==> src/rtl/ghost_motion_pkg.sv <==
// ghost_motion_pkg: shared direction encodings, maze geometry and FSM state type
// for the ghost tile-walking logic.
package ghost_motion_pkg;

    localparam logic [3:0] DIR_NONE  = 4'b0000;
    localparam logic [3:0] DIR_RIGHT = 4'b0001;
    localparam logic [3:0] DIR_LEFT  = 4'b0010;
    localparam logic [3:0] DIR_DOWN  = 4'b0100;
    localparam logic [3:0] DIR_UP    = 4'b1000;

    localparam int H_VISIBLE_START = 336;
    localparam int V_VISIBLE_START = 27;
    localparam int MOVE_TO_CENTER  = 7;
    localparam int SCALING_FACTOR  = 16;
    localparam int MAZE_COLS       = 40;
    localparam int MAZE_ROWS       = 30;

    typedef enum logic [1:0] {IDLE, DECIDE, WAIT, MOVE} state_t;

    // Right<->left and down<->up swap adjacent bit pairs.
    function automatic logic [3:0] reverse_dir(input logic [3:0] d);
        return {d[2], d[3], d[0], d[1]};
    endfunction

    function automatic logic [10:0] centre_x(input logic [6:0] col);
        return 11'(col) * 11'(SCALING_FACTOR) + 11'(H_VISIBLE_START + MOVE_TO_CENTER);
    endfunction

    function automatic logic [9:0] centre_y(input logic [5:0] row);
        return 10'(row) * 10'(SCALING_FACTOR) + 10'(V_VISIBLE_START + MOVE_TO_CENTER);
    endfunction

endpackage

==> src/rtl/ghost_dir_select.sv <==
// ghost_dir_select: picks the committed direction from the controller request,
// falling back to continuing straight, then reversing, then none.
module ghost_dir_select
    import ghost_motion_pkg::*;
(
    input  logic [3:0] move_direction,
    input  logic [3:0] valid_moves,
    input  logic [3:0] prev_direction,
    output logic [3:0] sel,
    output logic       found
);

    logic       one_hot;
    logic [3:0] rev;

    always_comb begin
        one_hot = (move_direction != DIR_NONE) && ((move_direction & (move_direction - 4'd1)) == DIR_NONE);
        rev     = reverse_dir(prev_direction);
        sel     = (one_hot && (move_direction & valid_moves) != DIR_NONE) ? move_direction :
                  ((prev_direction & valid_moves) != DIR_NONE)          ? prev_direction :
                  ((rev & valid_moves) != DIR_NONE)                     ? rev : DIR_NONE;
        found   = sel != DIR_NONE;
    end

endmodule

==> src/rtl/ghost_motion.sv <==
// ghost_motion: walks a ghost tile by tile, requesting a direction decision at
// each tile centre and stepping one pixel per tick over the 16-pixel tile.
module ghost_motion
    import ghost_motion_pkg::*;
#(
    parameter int START_COL   = 28,
    parameter int START_ROW   = 21,
    parameter int DECIDE_WAIT = 2
) (
    input  logic        clk,
    input  logic        rst,
    input  logic        move_en,
    input  logic        tick,
    input  logic [3:0]  move_direction,
    input  logic [3:0]  valid_moves,
    output logic        decide_req,
    output logic [10:0] ghost_curr_pos_x,
    output logic [9:0]  ghost_curr_pos_y,
    output logic [6:0]  ghost_mat_idx_x,
    output logic [5:0]  ghost_mat_idx_y,
    output logic [3:0]  prev_direction
);

    localparam logic [6:0] LAST_COL = 7'(MAZE_COLS - 1);
    localparam logic [7:0] WAIT_END = 8'(DECIDE_WAIT);

    state_t      state, state_next;
    logic [7:0]  wait_cnt;
    logic [3:0]  offset;
    logic [3:0]  sel;
    logic        found;
    logic        sample;
    logic        tile_done;
    logic [6:0]  next_col;
    logic [5:0]  next_row;
    logic [10:0] step_x;
    logic [9:0]  step_y;

    ghost_dir_select u_dir_select (
        .move_direction(move_direction),
        .valid_moves(valid_moves),
        .prev_direction(prev_direction),
        .sel(sel),
        .found(found)
    );

    always_ff @(posedge clk or posedge rst) begin
        if (rst) state <= IDLE;
        else state <= state_next;
    end

    // wait_cnt runs past WAIT_END after a failed sample so the choice is made once per decision.
    always_comb begin
        sample     = (state == WAIT) && (wait_cnt == WAIT_END);
        tile_done  = (state == MOVE) && tick && (offset == 4'd15);
        decide_req = state == DECIDE;
        state_next = state;
        case (state)
            IDLE:    state_next = move_en ? DECIDE : IDLE;
            DECIDE:  state_next = move_en ? WAIT : IDLE;
            WAIT:    state_next = !move_en ? IDLE :
                                  (wait_cnt < WAIT_END) ? WAIT :
                                  (sample && found) ? MOVE :
                                  tick ? DECIDE : WAIT;
            MOVE:    state_next = !tile_done ? MOVE : move_en ? DECIDE : IDLE;
            default: state_next = IDLE;
        endcase
    end

    always_comb begin
        next_col = (prev_direction == DIR_RIGHT) ? ((ghost_mat_idx_x == LAST_COL) ? 7'd0 : ghost_mat_idx_x + 7'd1) :
                   (prev_direction == DIR_LEFT)  ? ((ghost_mat_idx_x == 7'd0) ? LAST_COL : ghost_mat_idx_x - 7'd1) :
                   ghost_mat_idx_x;
        next_row = (prev_direction == DIR_DOWN) ? ghost_mat_idx_y + 6'd1 :
                   (prev_direction == DIR_UP)   ? ghost_mat_idx_y - 6'd1 : ghost_mat_idx_y;
        step_x   = (prev_direction == DIR_RIGHT) ? ghost_curr_pos_x + 11'd1 :
                   (prev_direction == DIR_LEFT)  ? ghost_curr_pos_x - 11'd1 : ghost_curr_pos_x;
        step_y   = (prev_direction == DIR_DOWN) ? ghost_curr_pos_y + 10'd1 :
                   (prev_direction == DIR_UP)   ? ghost_curr_pos_y - 10'd1 : ghost_curr_pos_y;
    end

    always_ff @(posedge clk or posedge rst) begin
        if (rst) begin
            ghost_mat_idx_x  <= 7'(START_COL);
            ghost_mat_idx_y  <= 6'(START_ROW);
            ghost_curr_pos_x <= centre_x(7'(START_COL));
            ghost_curr_pos_y <= centre_y(6'(START_ROW));
            prev_direction   <= DIR_RIGHT;
            offset           <= 4'd0;
            wait_cnt         <= 8'd0;
        end else begin
            if (state == DECIDE)
                wait_cnt <= 8'd1;
            else if (state == WAIT && wait_cnt <= WAIT_END)
                wait_cnt <= wait_cnt + 8'd1;
            if (sample && move_en && found) begin
                prev_direction <= sel;
                offset         <= 4'd0;
            end
            if (state == MOVE && tick) begin
                if (offset == 4'd15) begin
                    ghost_mat_idx_x  <= next_col;
                    ghost_mat_idx_y  <= next_row;
                    ghost_curr_pos_x <= centre_x(next_col);
                    ghost_curr_pos_y <= centre_y(next_row);
                    offset           <= 4'd0;
                end else begin
                    ghost_curr_pos_x <= step_x;
                    ghost_curr_pos_y <= step_y;
                    offset           <= offset + 4'd1;
                end
            end
        end
    end

endmodule

==> config.mk <==
export PLATFORM = asap7
export DESIGN_NAME = ghost_motion
export DESIGN_NICKNAME = d
export VERILOG_FILES = /design/src/rtl/ghost_motion_pkg.sv /design/src/rtl/ghost_dir_select.sv /design/src/rtl/ghost_motion.sv
export SDC_FILE = /design/constraint.sdc
export NUM_CORES = 1
export LEC_CHECK = 0
export BUFFER_PORTS_ARGS = -buffer_cell BUFx2_ASAP7_75t_R
export CORE_UTILIZATION = 55
export CORNER = WC
export CTS_BUF_LIST = BUFx2_ASAP7_75t_R BUFx4_ASAP7_75t_R BUFx8_ASAP7_75t_R
export CTS_CLUSTER_DIAMETER = 5
export DETAILED_ROUTE_END_ITERATION = 16
export GPL_TIMING_DRIVEN = 0
export PLACE_DENSITY = 0.8
export SYNTH_ARGS = -nofsm -noshare
export SYNTH_HDL_FRONTEND = slang
export SYNTH_HIERARCHICAL = 1
export SYNTH_MINIMUM_KEEP_SIZE = 0
export SYNTH_SLANG_ARGS = --single-unit
export TNS_END_PERCENT = 30
==> constraint.sdc <==
# times in ps, capacitances in fF
create_clock -name clk -period 665 [get_ports clk]
set_input_delay 166.25 -clock clk [delete_from_list [all_inputs] [get_ports clk]]
set_output_delay 166.25 -clock clk [all_outputs]
set_load 5 [all_outputs]
# Word-level counts from Yosys, hierarchy flattened
# Index checks and enable logic that the tools add are counted.
totals:
  register_bits: 52
  elab_cells: 89
classes:
  n_addsub: 13
  n_lt_le_gt_ge: 2
  n_eq_ne: 10
  mux: 28
  n_bitwise: 4
  n_reduce_logical: 24
ops:
  columns: ["cell", "n"]
  rows:
  - ["11-bit two-way mux", 3]
  - ["10-bit two-way mux", 3]
  - ["7-bit two-way mux", 4]
  - ["4-bit two-way mux", 6]
  - ["4-bit nonzero test", 5]
  - ["4-bit AND", 4]
  - ["8-bit two-way mux", 2]
  - ["2-bit two-way mux", 6]
  - ["6-bit two-way mux", 2]
  - ["11-bit by 1-bit adder with 11-bit output (second input constant)", 1]
  - ["11-bit by 9-bit adder with 11-bit output (second input constant)", 1]
  - ["11-bit by 1-bit subtractor with 11-bit output (second input constant)", 1]
  - ["10-bit by 1-bit adder with 10-bit output (second input constant)", 1]
  - ["10-bit by 6-bit adder with 10-bit output (second input constant)", 1]
  - ["10-bit by 1-bit subtractor with 10-bit output (second input constant)", 1]
  - ["1-bit logical AND", 9]
  - ["8-bit by 1-bit adder with 8-bit output (second input constant)", 1]
  - ["4-bit equality test (second input constant)", 2]
  - ["8-bit by 2-bit equality test with 1-bit output (second input constant)", 1]
  - ["8-bit by 2-bit less-or-equal comparator with 1-bit output (second input constant)", 1]
  - ["8-bit by 2-bit less-than comparator with 1-bit output (second input constant)", 1]
  - ["2-bit one-hot mux with 4 select lines", 1]
  - ["7-bit by 1-bit adder with 7-bit output (second input constant)", 1]
  - ["7-bit by 6-bit equality test with 1-bit output (second input constant)", 1]
  - ["other kinds (17)", 22]

# Logic depth before layout (Yosys ltp)
# Gate-level depths: netlist of the first run.
depth:
  ltp_word: 12
  depth_mapped: 14
  depth_no_buf: 13

# Modules after synthesis
# Netlist of the first run, hierarchy kept.
modules_own_cells:
  columns: ["mod", "instances", "cells_each", "area_each_um2", "seq_area_each_um2"]
  rows:
  - ["ghost_motion", 1, 466, 61.294, 19.712]
  - ["ghost_dir_select", 1, 46, 5.001, 0.000]

# Worst setup path after synthesis of the first run
# Ideal clock, no wire load.
synth_timing:
  path_type: "register to register"
  from: "reg prev_direction[2]"
  to: "reg ghost_curr_pos_x[10]"
  t_arrival_ps: 650.9
  t_required_ps: 629.0
  path_slack_ps: -21.9
  stages_incl_launch_ff: 15
  synth_period_minus_slack_ps: 686.9
  cell_sequence: "DFFASRHQNx1 BUFx6f INVx4 OR4x1 BUFx6f INVx5 BUFx12f FAx1 INVx1 OR5x1 AO21x1 OR5x1 AND2x2 XNOR2x2 OA222x2"
synth_between:
  elab_chain_cells: 5
synth_rtl:
  columns: ["element", "line_no", "source"]
  rows:
  - ["start: declaration", "ghost_motion.sv:21", "output logic [3:0] prev_direction"]
  - ["start signal: assignment", "ghost_motion.sv:97", "prev_direction <= sel;"]
  - ["4-bit by 2-bit equality test with 1-bit output", "ghost_motion.sv:72, ghost_motion.sv:77", null]
  - ["7-bit two-way mux", "ghost_motion.sv:72", "(prev_direction == DIR_LEFT) ? ((ghost_mat_idx_x == 7'd0) ? LAST_COL : ghost_mat_idx_x - 7'd1) :"]
  - ["7-bit two-way mux", "ghost_motion.sv:71", "next_col = (prev_direction == DIR_RIGHT) ? ((ghost_mat_idx_x == LAST_COL) ? 7'd0 : ghost_mat_idx_x + 7'd1) :"]
  - ["11-bit by 9-bit adder with 11-bit output", "ghost_motion_pkg.sv:26", "return 11'(col) * 11'(SCALING_FACTOR) + 11'(H_VISIBLE_START + MOVE_TO_CENTER);"]
  - ["11-bit two-way mux", "ghost_motion.sv:101", "if (offset == 4'd15) begin"]
  - ["end signal: assignment", "ghost_motion.sv:86", "ghost_curr_pos_x <= centre_x(7'(START_COL));"]
  - ["end signal: assignment", "ghost_motion.sv:104", "ghost_curr_pos_x <= centre_x(next_col);"]
  - ["end signal: assignment", "ghost_motion.sv:108", "ghost_curr_pos_x <= step_x;"]
  - ["end: declaration", "ghost_motion.sv:17", "output logic [10:0] ghost_curr_pos_x,"]
# Parallel ways exist; a longest one is shown, timed or not.
# A chain may end at the register's enable or synchronous reset.

# Final worst setup path of the first run
layout_timing:
  from: "reg prev_direction[1]"
  to: "reg ghost_curr_pos_y[8]"
layout_between:
  elab_chain_cells: 5
layout_rtl:
  columns: ["element", "line_no", "source"]
  rows:
  - ["4-bit equality test", "ghost_motion.sv:75, ghost_motion.sv:79", null]
  - ["6-bit two-way mux", "ghost_motion.sv:75", "(prev_direction == DIR_UP) ? ghost_mat_idx_y - 6'd1 : ghost_mat_idx_y;"]
  - ["6-bit two-way mux", "ghost_motion.sv:74", "next_row = (prev_direction == DIR_DOWN) ? ghost_mat_idx_y + 6'd1 :"]
  - ["10-bit by 6-bit adder with 10-bit output", "ghost_motion_pkg.sv:30", "return 10'(row) * 10'(SCALING_FACTOR) + 10'(V_VISIBLE_START + MOVE_TO_CENTER);"]
  - ["10-bit two-way mux", "ghost_motion.sv:101", null]
  - ["end signal: assignment", "ghost_motion.sv:87", "ghost_curr_pos_y <= centre_y(6'(START_ROW));"]
  - ["end signal: assignment", "ghost_motion.sv:105", "ghost_curr_pos_y <= centre_y(next_row);"]
  - ["end signal: assignment", "ghost_motion.sv:109", "ghost_curr_pos_y <= step_y;"]
  - ["end: declaration", "ghost_motion.sv:18", "output logic [9:0] ghost_curr_pos_y,"]
# Parallel ways exist; a longest one is shown, timed or not.

==> results of run 1 <==
## what timing repair did
item,CTS,global route
resized for setup,3,6
pin swaps,0,8
setup endpoints to repair,4,5
setup buffers,6,27
cloned,0,1
## final cells by class
| type | instances | area share (%) |
|---|---|---|
| repair buffers | 85 | 8.498 |
| tie cells | 52 | 2.882 |
| repair inverters | 1 | 0.1108 |
| clock inverters | 3 | 0.3510 |
| flip-flops and latches | 52 | 24.98 |
| inverters | 64 | 4.231 |
| multi-input cells | 369 | 52.10 |
| clock buffers | 5 | 0.6466 |
| well taps | 80 | 2.956 |
| plain buffers | 26 | 3.251 |
## critical path: stages (launching register included)
cell         delay [ps]
DFFASRHQNx1         101
BUFx6f               39
BUFx3                39
AND2x4               37
AND3x1               30
BUFx6f               35
INVx6                22
FAx1                 56
OR4x1                76
OR5x1                80
INVx1                17
OA211x2              38
OR3x1                25
OA22x2               31
## cell families after synthesis
kind of cell               after synthesis  share of synthesized area, %
and+or+nand+nor                        187                         26.81
AOI/OAI and AO/OA                      143                         25.29
buffers and inverters                   90                         8.467
DFF                                     52                         29.73
xor gates and xnor gates                37                         9.017
adders and majority gates                2                        0.6158
other                                    1                       0.06598
## worst paths after layout
kind / startpoint / endpoint / slack (ps) / cells after the start
worst max register to register: prev_direction[1] / ghost_curr_pos_y[8] / 12 / 13
worst min-delay path: rst / ghost_mat_idx_x[6] / 86 / 2
min in group clk: wait_cnt[2] / wait_cnt[2] / 86 / 1
worst min register to register: wait_cnt[2] / wait_cnt[2] / 86 / 1
worst max-delay path: prev_direction[1] / ghost_curr_pos_y[8] / 12 / 13
max in group asynchronous: rst / ghost_curr_pos_y[8] / 430 / 4
## cells in the mapped netlist, drive strengths merged, types with 7 or more instances
cell / count
AND2: 24
AND3: 28
AND4: 16
AND5: 7
AO21: 39
AO22: 8
AOI21: 7
BUF: 26
DFFASRHQN: 52
INV: 64
NAND2: 33
NOR2: 24
OA21: 31
OA211: 7
OA22: 7
OAI21: 14
OR2: 11
OR3: 21
OR4: 10
OR5: 7
XNOR2: 33
## through the flow
stage               cell area [sq um]  hold WS (ps)  worst slack (ps)
global placement                74.65         86.38            -58.12
detailed placement              75.20         86.30            -67.54
CTS                             76.57         86.33            -2.119
floorplan                       68.67         82.59             1.308
global route                    78.92         85.07            -9.126
finish                          78.92         85.73             11.89
## registers in the layout, indices dropped and copies added (netlist names)
| register | count |
|---|---|
| wait_cnt | 8 |
| prev_direction | 4 |
| ghost_mat_idx_x | 7 |
| ghost_curr_pos_x | 11 |
| state | 2 |
| ghost_curr_pos_y | 10 |
| offset | 4 |
| ghost_mat_idx_y | 6 |
## routing by layer
layer | GRT usage [%] | vias up | part of all wire [%]
M7 | 0 | - | 0
M6 | 0 | 0 | 0
M5 | 1.681 | 0 | 1.8
M4 | 2.225 | 33 | 9.1
M3 | 21.65 | 326 | 53
M2 | 22.94 | 3000 | 36
M1 | - | 2030 | -
## power breakdown
part	switching (mW)	internal, mW
sequential	0.0257	0.0902
clock	0.0256	0.0128
combinational	0.187	0.166
==> flow_summary.ini, run 1 <==
[run_status]
status = finished clean

[flow_run]
maxCapViolations = 0

[clock_network]
cts_root_buf = BUFx4
cts_tree = done
cts_made_buffers = 5
cts_hold_buf = 0
clk_pin_slew_ps = 50
cts_sinks = 52
cts-htree-levels = 2
insertion_delay_ps = 89
cts_buffer_depth = 2

[floorplanning]
num_rows = 40
coreArea_sq_um = 117.8
pin_count = 51
dieArea_sq_um = 168.4
die_w_microns = 12.98
initial_core_util_pct = 56.27
die_h_microns = 12.98

[yosys]
syn_inst = 512
synth_top_cell_area_share_pct = 29.73
ys_seq_area_share_pct = 29.73
synth-main-ff-cell = DFFASRHQNx1
yosysTopAreaCell = DFFASRHQNx1
netlist_area_sq_um = 66.30
async_flop_share_pct = 100.0
synth_cell_types = 49
synth_seq_cells = 52
avgSynthCellArea_sq_um = 0.1295
synth_warnings = 33
synth_area_leaders = DFFASRHQNx1 30%, XNOR2x2 7.5%, AO21x1 5.0%, OA21x2 4.8%, NAND2x1 4.4%

[layout]
multiInputGateArea_sq_um = 41.12
fillCellCount = 631
layout_commonest_cell = BUFx2
instances_no_fill = 737
utilization_pct = 66.99
antenna_cells = 0
num-nets-final = 670
drive_above_1_share_pct = 39.12
final_cell_mix = 94 x BUFx2, 56 x INVx1, 52 x DFFASRHQNx1, 52 x TIEHIx1, 37 x AO21x1
area_growth_pct = 19.05
seq_area_sq_um = 19.71

[timing]
skew_ps = 8.390
fin_crit_ps = 653.1
clock.fmax_ghz = 1.531
finalSetupViolations = 0
slew_headroom_pct = 57.56
tns_ps = 0
hold_viol = 0
min_period_over_period_pct = 98.21
maxSlewViolCount = 0
max_slew.worst_pin.slew_ps = 135.8
rsz0062_at_grt = yes

[routing]
wl_m2_microns = 518
routedWlPerCell_microns = 1.931
wl_m4_microns = 129
drt-total-wl_microns = 1423
vias_per_cell = 7.312
drc = 0
route.antenna.remaining_nets = 0
drt_iter0_drc = 111
dr_wl_m3_microns = 750
num_vias = 5389
firstDrtPassIters = 4

[global_routing]
grt_start_max_net_pins = 23
grt_use_total_pct = 10.00
grt_overflow = 0
grt_pass1_wl_microns = 2226
first_global_vias = 4749

[pwr]
power_leakage_nw = 943.8
p_per_area_nw_per_um2 = 6440
finalPower_uw = 508.3
peakVddDrop_uv = 3299

[setup_path]
arrival_ps = 713
worst_setup_path_start_kind = flop
cp-end-kind = flop
cp_max_fo = 10
path_class = reg2reg
required_ps = 725

[place]
gp_congestion = 0.5622
post-place-cells = 695
port_buffers = 50
place_hpwl_microns = 1053

[worst_hold_path]
min_path_type = in2async
(Power assumes the default switching activity.)
==> run 2, diff against run 1 <==
--- a/config.mk
+++ b/config.mk
@@ -6,6 +6,7 @@
 export NUM_CORES = 1
 export LEC_CHECK = 0
 export BUFFER_PORTS_ARGS = -buffer_cell BUFx2_ASAP7_75t_R
+export CORE_ASPECT_RATIO = 0.75
 export CORE_UTILIZATION = 55
 export CORNER = WC
 export CTS_BUF_LIST = BUFx2_ASAP7_75t_R BUFx4_ASAP7_75t_R BUFx8_ASAP7_75t_R
==> run 2 against run 1 <==
Effect of this change:
- wire length up 0.42%
- non-clock buffer count shrank 5
- power down 0.10%
- clock skew is 0.58 ps lower
- first-iteration DRC count up 22%
- combinational power about the same
- final area fell by 0.78%
- hold slack got worse by 0.55 ps
- count of clock-buffer cells in the layout unchanged
- die area up 0.28%
- final cell count is 2.4% lower
- fmax decreased by 0.49%
- largest power group unchanged
==> flow_summary.ini, run 2 (synthesis results as in run 1) <==
[layout]
antenna_cells = 0
final_cell_mix = 89 x BUFx2, 56 x INVx1, 52 x DFFASRHQNx1, 52 x TIEHIx1, 37 x AO21x1
num-nets-final = 665
stdcell_area_sq_um = 78.31
largest_register_ffs = 11
instances_no_fill = 719
largest_register = ghost_curr_pos_x
top_regs = ghost_curr_pos_x x11, ghost_curr_pos_y x10, wait_cnt x8
layout_commonest_cell = BUFx2
area_growth_pct = 18.12
drive_above_1_share_pct = 38.56

[pwr]
finalPower_uw = 507.7
power_leakage_nw = 938.3
peakVddDrop_uv = 1973
p_per_area_nw_per_um2 = 6484

[timing]
slew_headroom_pct = 58.88
finalSetupViolations = 0
max_slew.worst_pin.slew_ps = 131.6
maxSlewViolCount = 0
tns_ps = 0
worst_slack_ps = 8.662
skew_ps = 7.807
clock.fmax_ghz = 1.524
hold_viol = 0
fin_crit_ps = 656.3
rsz0062_at_grt = yes
min_period_over_period_pct = 98.70

[place]
place_ws_ps = -67.23
gp_congestion = 0.5571
port_buffers = 50
place_hpwl_microns = 1085
post-place-cells = 683
placed_area_sq_um = 74.97

[floorplanning]
pin_count = 51
initial_core_util_pct = 57.15
num_rows = 34
dieArea_sq_um = 168.9
coreArea_sq_um = 116.0
die_h_microns = 11.51
die_w_microns = 14.68

[setup_path]
slowest_delay_ps = 100
required_ps = 726
cp-end-kind = flop
worst_setup_path_start_kind = flop
arrival_ps = 718
slowest_stage = DFFASRHQNx1
cp_max_fo = 4
cp_cell_sequence = BUFx6f > INVx8 > OR4x1 > BUFx6f > INVx6 > BUFx12f > FAx1 > INVx1 > OR5x1 > AO21x2 > OR5x1 > AND2x2 > XNOR2x2 > OA222x2
path_class = reg2reg

[clock_network]
cts_tree = done
insertion_delay_ps = 86
cts_root_buf = BUFx4
clk_pin_slew_ps = 40
cts-htree-levels = 2
cts_hold_buf = 0
cts_made_buffers = 5
cts_sinks = 52
cts_buffer_depth = 2

[routing]
wl_m2_microns = 536
drt_iter0_drc = 135
drc = 0
routedWlPerCell_microns = 1.987
vias_per_cell = 7.445
route.antenna.remaining_nets = 0
dr_wl_m3_microns = 682
firstDrtPassIters = 4
wl_m4_microns = 188
num_vias = 5353
drt-total-wl_microns = 1429
topRoutingLayerUsed = M5

[global_routing]
grt_use_total_pct = 10.13
first_global_vias = 4716
grt_overflow = 0
grt_start_max_net_pins = 26
grt_pass1_wl_microns = 2253

[worst_hold_path]
min_path_type = in2async

[flow_run]
maxCapViolations = 0

[run_status]
status = finished clean
==> run 2: power breakdown <==
group | internal, mW | leakage (nW) | switching [mW]
logic | 0.168 | 813 | 0.189
registers | 0.0903 | 114 | 0.0253
clock network | 0.0117 | 10.4 | 0.0228
total | 0.270 | 938 | 0.237
==> run 2: worst paths after layout <==
| check | startpoint | endpoint | cells after the start | slack [ps] |
|---|---|---|---|---|
| min reg2reg | wait_cnt[2] | wait_cnt[2] | 1 | 86 |
| min | rst | wait_cnt[3] | 2 | 85 |
| min in group clk | wait_cnt[2] | wait_cnt[2] | 1 | 86 |
| max | prev_direction[1] | ghost_curr_pos_x[10] | 14 | 9 |
| max in group asynchronous | rst | ghost_curr_pos_y[8] | 4 | 450 |
| max reg2reg | prev_direction[1] | ghost_curr_pos_x[10] | 14 | 9 |
==> run 2: repair_timing <==
action	in CTS	in global routing
pin swaps	2	9
setup buffers	8	20
gates resized for setup	2	8
setup endpoints to repair	5	4
gates cloned	0	1
==> run 2: cell type report <==
cell class	count	area, sq um
inverter	64	3.339
multi-input combinational	369	41.17
fill	594	37.69
timing repair inverter	1	0.08748
sequential	52	19.71
clock inverter	2	0.1458
timing repair buffer	80	6.576
clock buffer	5	0.5103
tie	52	2.274
buffer	26	2.508
tap	68	1.983
==> run 2: worst max-delay path, delay by kind of cell (launching register included) <==
kind                       cells  cell delay [ps]
AOI/OAI and AO/OA              2               95
xor gates and xnor gates       1               42
adders and majority gates      1               39
buffers and inverters          6              150
DFF                            1              100
and+or+nand+nor                4              203
==> run 2: metal layers <==
metal / up-vias / GRT usage (%)
M6: 0 / 0
M2: 2934 / 25.77
M4: 30 / 2.725
M5: 0 / 1.512
M7: - / 0
M1: 2020 / -
M3: 369 / 19.53
==> run 2: metrics by stage <==
step | hold WS [ps] | util, %
6_report | 85.18 | 67.51
5_1_grt | 81.98 | 67.51
4_1_cts | 82.62 | 65.76
3_5_place_dp | 85.82 | 64.63
3_3_place_gp | 86.30 | 64.05
2_1_floorplan | 82.59 | -
==> run 3, diff against run 2 <==
--- a/config.mk
+++ b/config.mk
@@ -14,6 +14,7 @@
 export DETAILED_ROUTE_END_ITERATION = 16
 export GPL_TIMING_DRIVEN = 0
 export PLACE_DENSITY = 0.8
+export REMOVE_ABC_BUFFERS = 1
 export SYNTH_ARGS = -nofsm -noshare
 export SYNTH_HDL_FRONTEND = slang
 export SYNTH_HIERARCHICAL = 1
==> run 3 against run 2 <==
Effect of this change:
- wire length fell by 5.8%
- final cell count fell by 4.3%
- clock skew fell by 0.85 ps
- via count fell by 3.3%
- critical path type unchanged
- critical endpoint is now ghost_curr_pos_y[8]
- largest cell class unchanged
- largest power group unchanged
==> flow_summary.ini, run 3 (synthesis results as in run 1) <==
[global_routing]
grt_use_m3_pct = 18.73
grt_pass1_wl_microns = 2191
first_global_vias = 4673
grt_overflow = 0
busiest_layer = M2
grt_start_max_net_pins = 26
m4_usage_pct = 2.630
grt_use_total_pct = 9.608
use_m2_pct = 24.52

[setup_path]
worst_setup_path_start_kind = flop
required_ps = 727
cp_max_fo = 10
arrival_ps = 709
path_class = reg2reg
cp-end-kind = flop

[routing]
num_vias = 5177
drt-total-wl_microns = 1346
drc = 0
routedWlPerCell_microns = 1.956
vias_per_cell = 7.525
route.antenna.remaining_nets = 0
drt_iter0_drc = 208
firstDrtPassIters = 4

[clock_network]
cts_made_buffers = 5
cts_tree = done
cts_root_buf = BUFx4
cts_buffer_depth = 2
cts_sinks = 52
insertion_delay_ps = 87
clk_pin_slew_ps = 47
cts-htree-levels = 2

[floorplanning]
initial_core_util_pct = 57.15
num_rows = 34
die_h_microns = 11.51
die_w_microns = 14.68
coreArea_sq_um = 116.0
pin_count = 51
dieArea_sq_um = 168.9

[layout]
antenna_cells = 0
top_regs = ghost_curr_pos_x x11, ghost_curr_pos_y x10, wait_cnt x8
num-nets-final = 633
largest_register = ghost_curr_pos_x
area_growth_pct = 13.37
drive_above_1_share_pct = 35.81
stdcell_area_sq_um = 75.16
final_cell_mix = 68 x BUFx2, 56 x INVx1, 52 x DFFASRHQNx1, 52 x TIEHIx1, 37 x AO21x1
utilization_pct = 64.79
largest_register_ffs = 11
layout_commonest_cell = BUFx2

[timing]
max_slew.worst_pin.slew_ps = 230.0
rsz0062_at_grt = no
finalSetupViolations = 0
maxSlewViolCount = 0
skew_ps = 6.959
fin_hold_ws_ps = 84.85
tns_ps = 0
hold_viol = 0
slew_headroom_pct = 28.12
min_period_over_period_pct = 97.23
fin_crit_ps = 646.6
clock.fmax_ghz = 1.547

[flow_run]
maxCapViolations = 0

[pwr]
p_per_area_nw_per_um2 = 6419
peakVddDrop_uv = 1802
finalPower_uw = 482.4
power_leakage_nw = 847.9

[place]
placed_area_sq_um = 72.26
gp_congestion = 0.5819
port_buffers = 50
place_hpwl_microns = 1001

[run_status]
status = finished clean

[worst_hold_path]
min_path_type = reg2reg
==> run 3: cell count changes in the layout (fill, tap and decap cells not counted), moves of 3 or more <==
cell and change:
BUFx3 -4, BUFx6f -6, BUFx2 -21, INVx8 -3, INVx5 +4
==> run 3: worst max-delay path, stage by stage, from the launching register on <==
cell and delay, ps:
DFFASRHQNx1 126, BUFx3 50, AND2x2 42, AND3x4 61, INVx5 27, FAx1 46
OR4x1 76, OR5x1 83, INVx1 18, OA211x2 37, OR3x1 24, OA22x2 32
==> run 3: worst paths after layout <==
kind                       depth (start not counted)  slack, ps         startpoint             endpoint
hold reg to reg                                    1         85        wait_cnt[2]          wait_cnt[2]
setup reg to reg                                  11         18  prev_direction[1]  ghost_curr_pos_y[8]
hold / removal                                     1         85        wait_cnt[2]          wait_cnt[2]
max in group asynchronous                          4        431                rst  ghost_curr_pos_x[9]
setup / recovery                                  11         18  prev_direction[1]  ghost_curr_pos_y[8]
min in group asynchronous                          2         89                rst  ghost_curr_pos_y[2]
==> run 3: metrics by stage <==
stage               setup WS (ps)  instances
detailed placement         -182.7        657
global route               0.8408        688
floorplan                  -116.7        537
finish                      18.44        688
global placement           -175.7        655
CTS                        -2.241        671
==> run 3: final cells by class <==
| class | count | area, sq um |
|---|---|---|
| timing repair inverter | 1 | 0.05832 |
| multi-input combinational | 369 | 41.19 |
| fill | 624 | 40.84 |
| clock inverter | 3 | 0.2770 |
| tie | 52 | 2.274 |
| sequential | 52 | 19.71 |
| timing repair buffer | 74 | 6.007 |
| tap | 68 | 1.983 |
| clock buffer | 5 | 0.5103 |
| inverter | 64 | 3.149 |
==> run 3: what timing repair did <==
action                     4_1_cts  5_1_grt
setup endpoints to repair        9        5
gates cloned                     0        1
hold buffers                     0        0
pin swaps                        6        5
setup buffers                    6       14
resized for setup                3        5
==> run 3: routing by layer <==
metal,vias to the layer above,routed length (microns)
M4,30,171
M6,0,0
M2,2844,516
M1,1958,-
M5,0,15
M3,345,642
M7,-,0
==> run 3: power by group <==
group / leakage [nW] / internal (mW) / switching [mW] / total, mW
combinational: 721 / 0.148 / 0.170 / 0.319
clock: 12.8 / 0.0128 / 0.0253 / 0.0382
sequential: 114 / 0.0902 / 0.0348 / 0.125
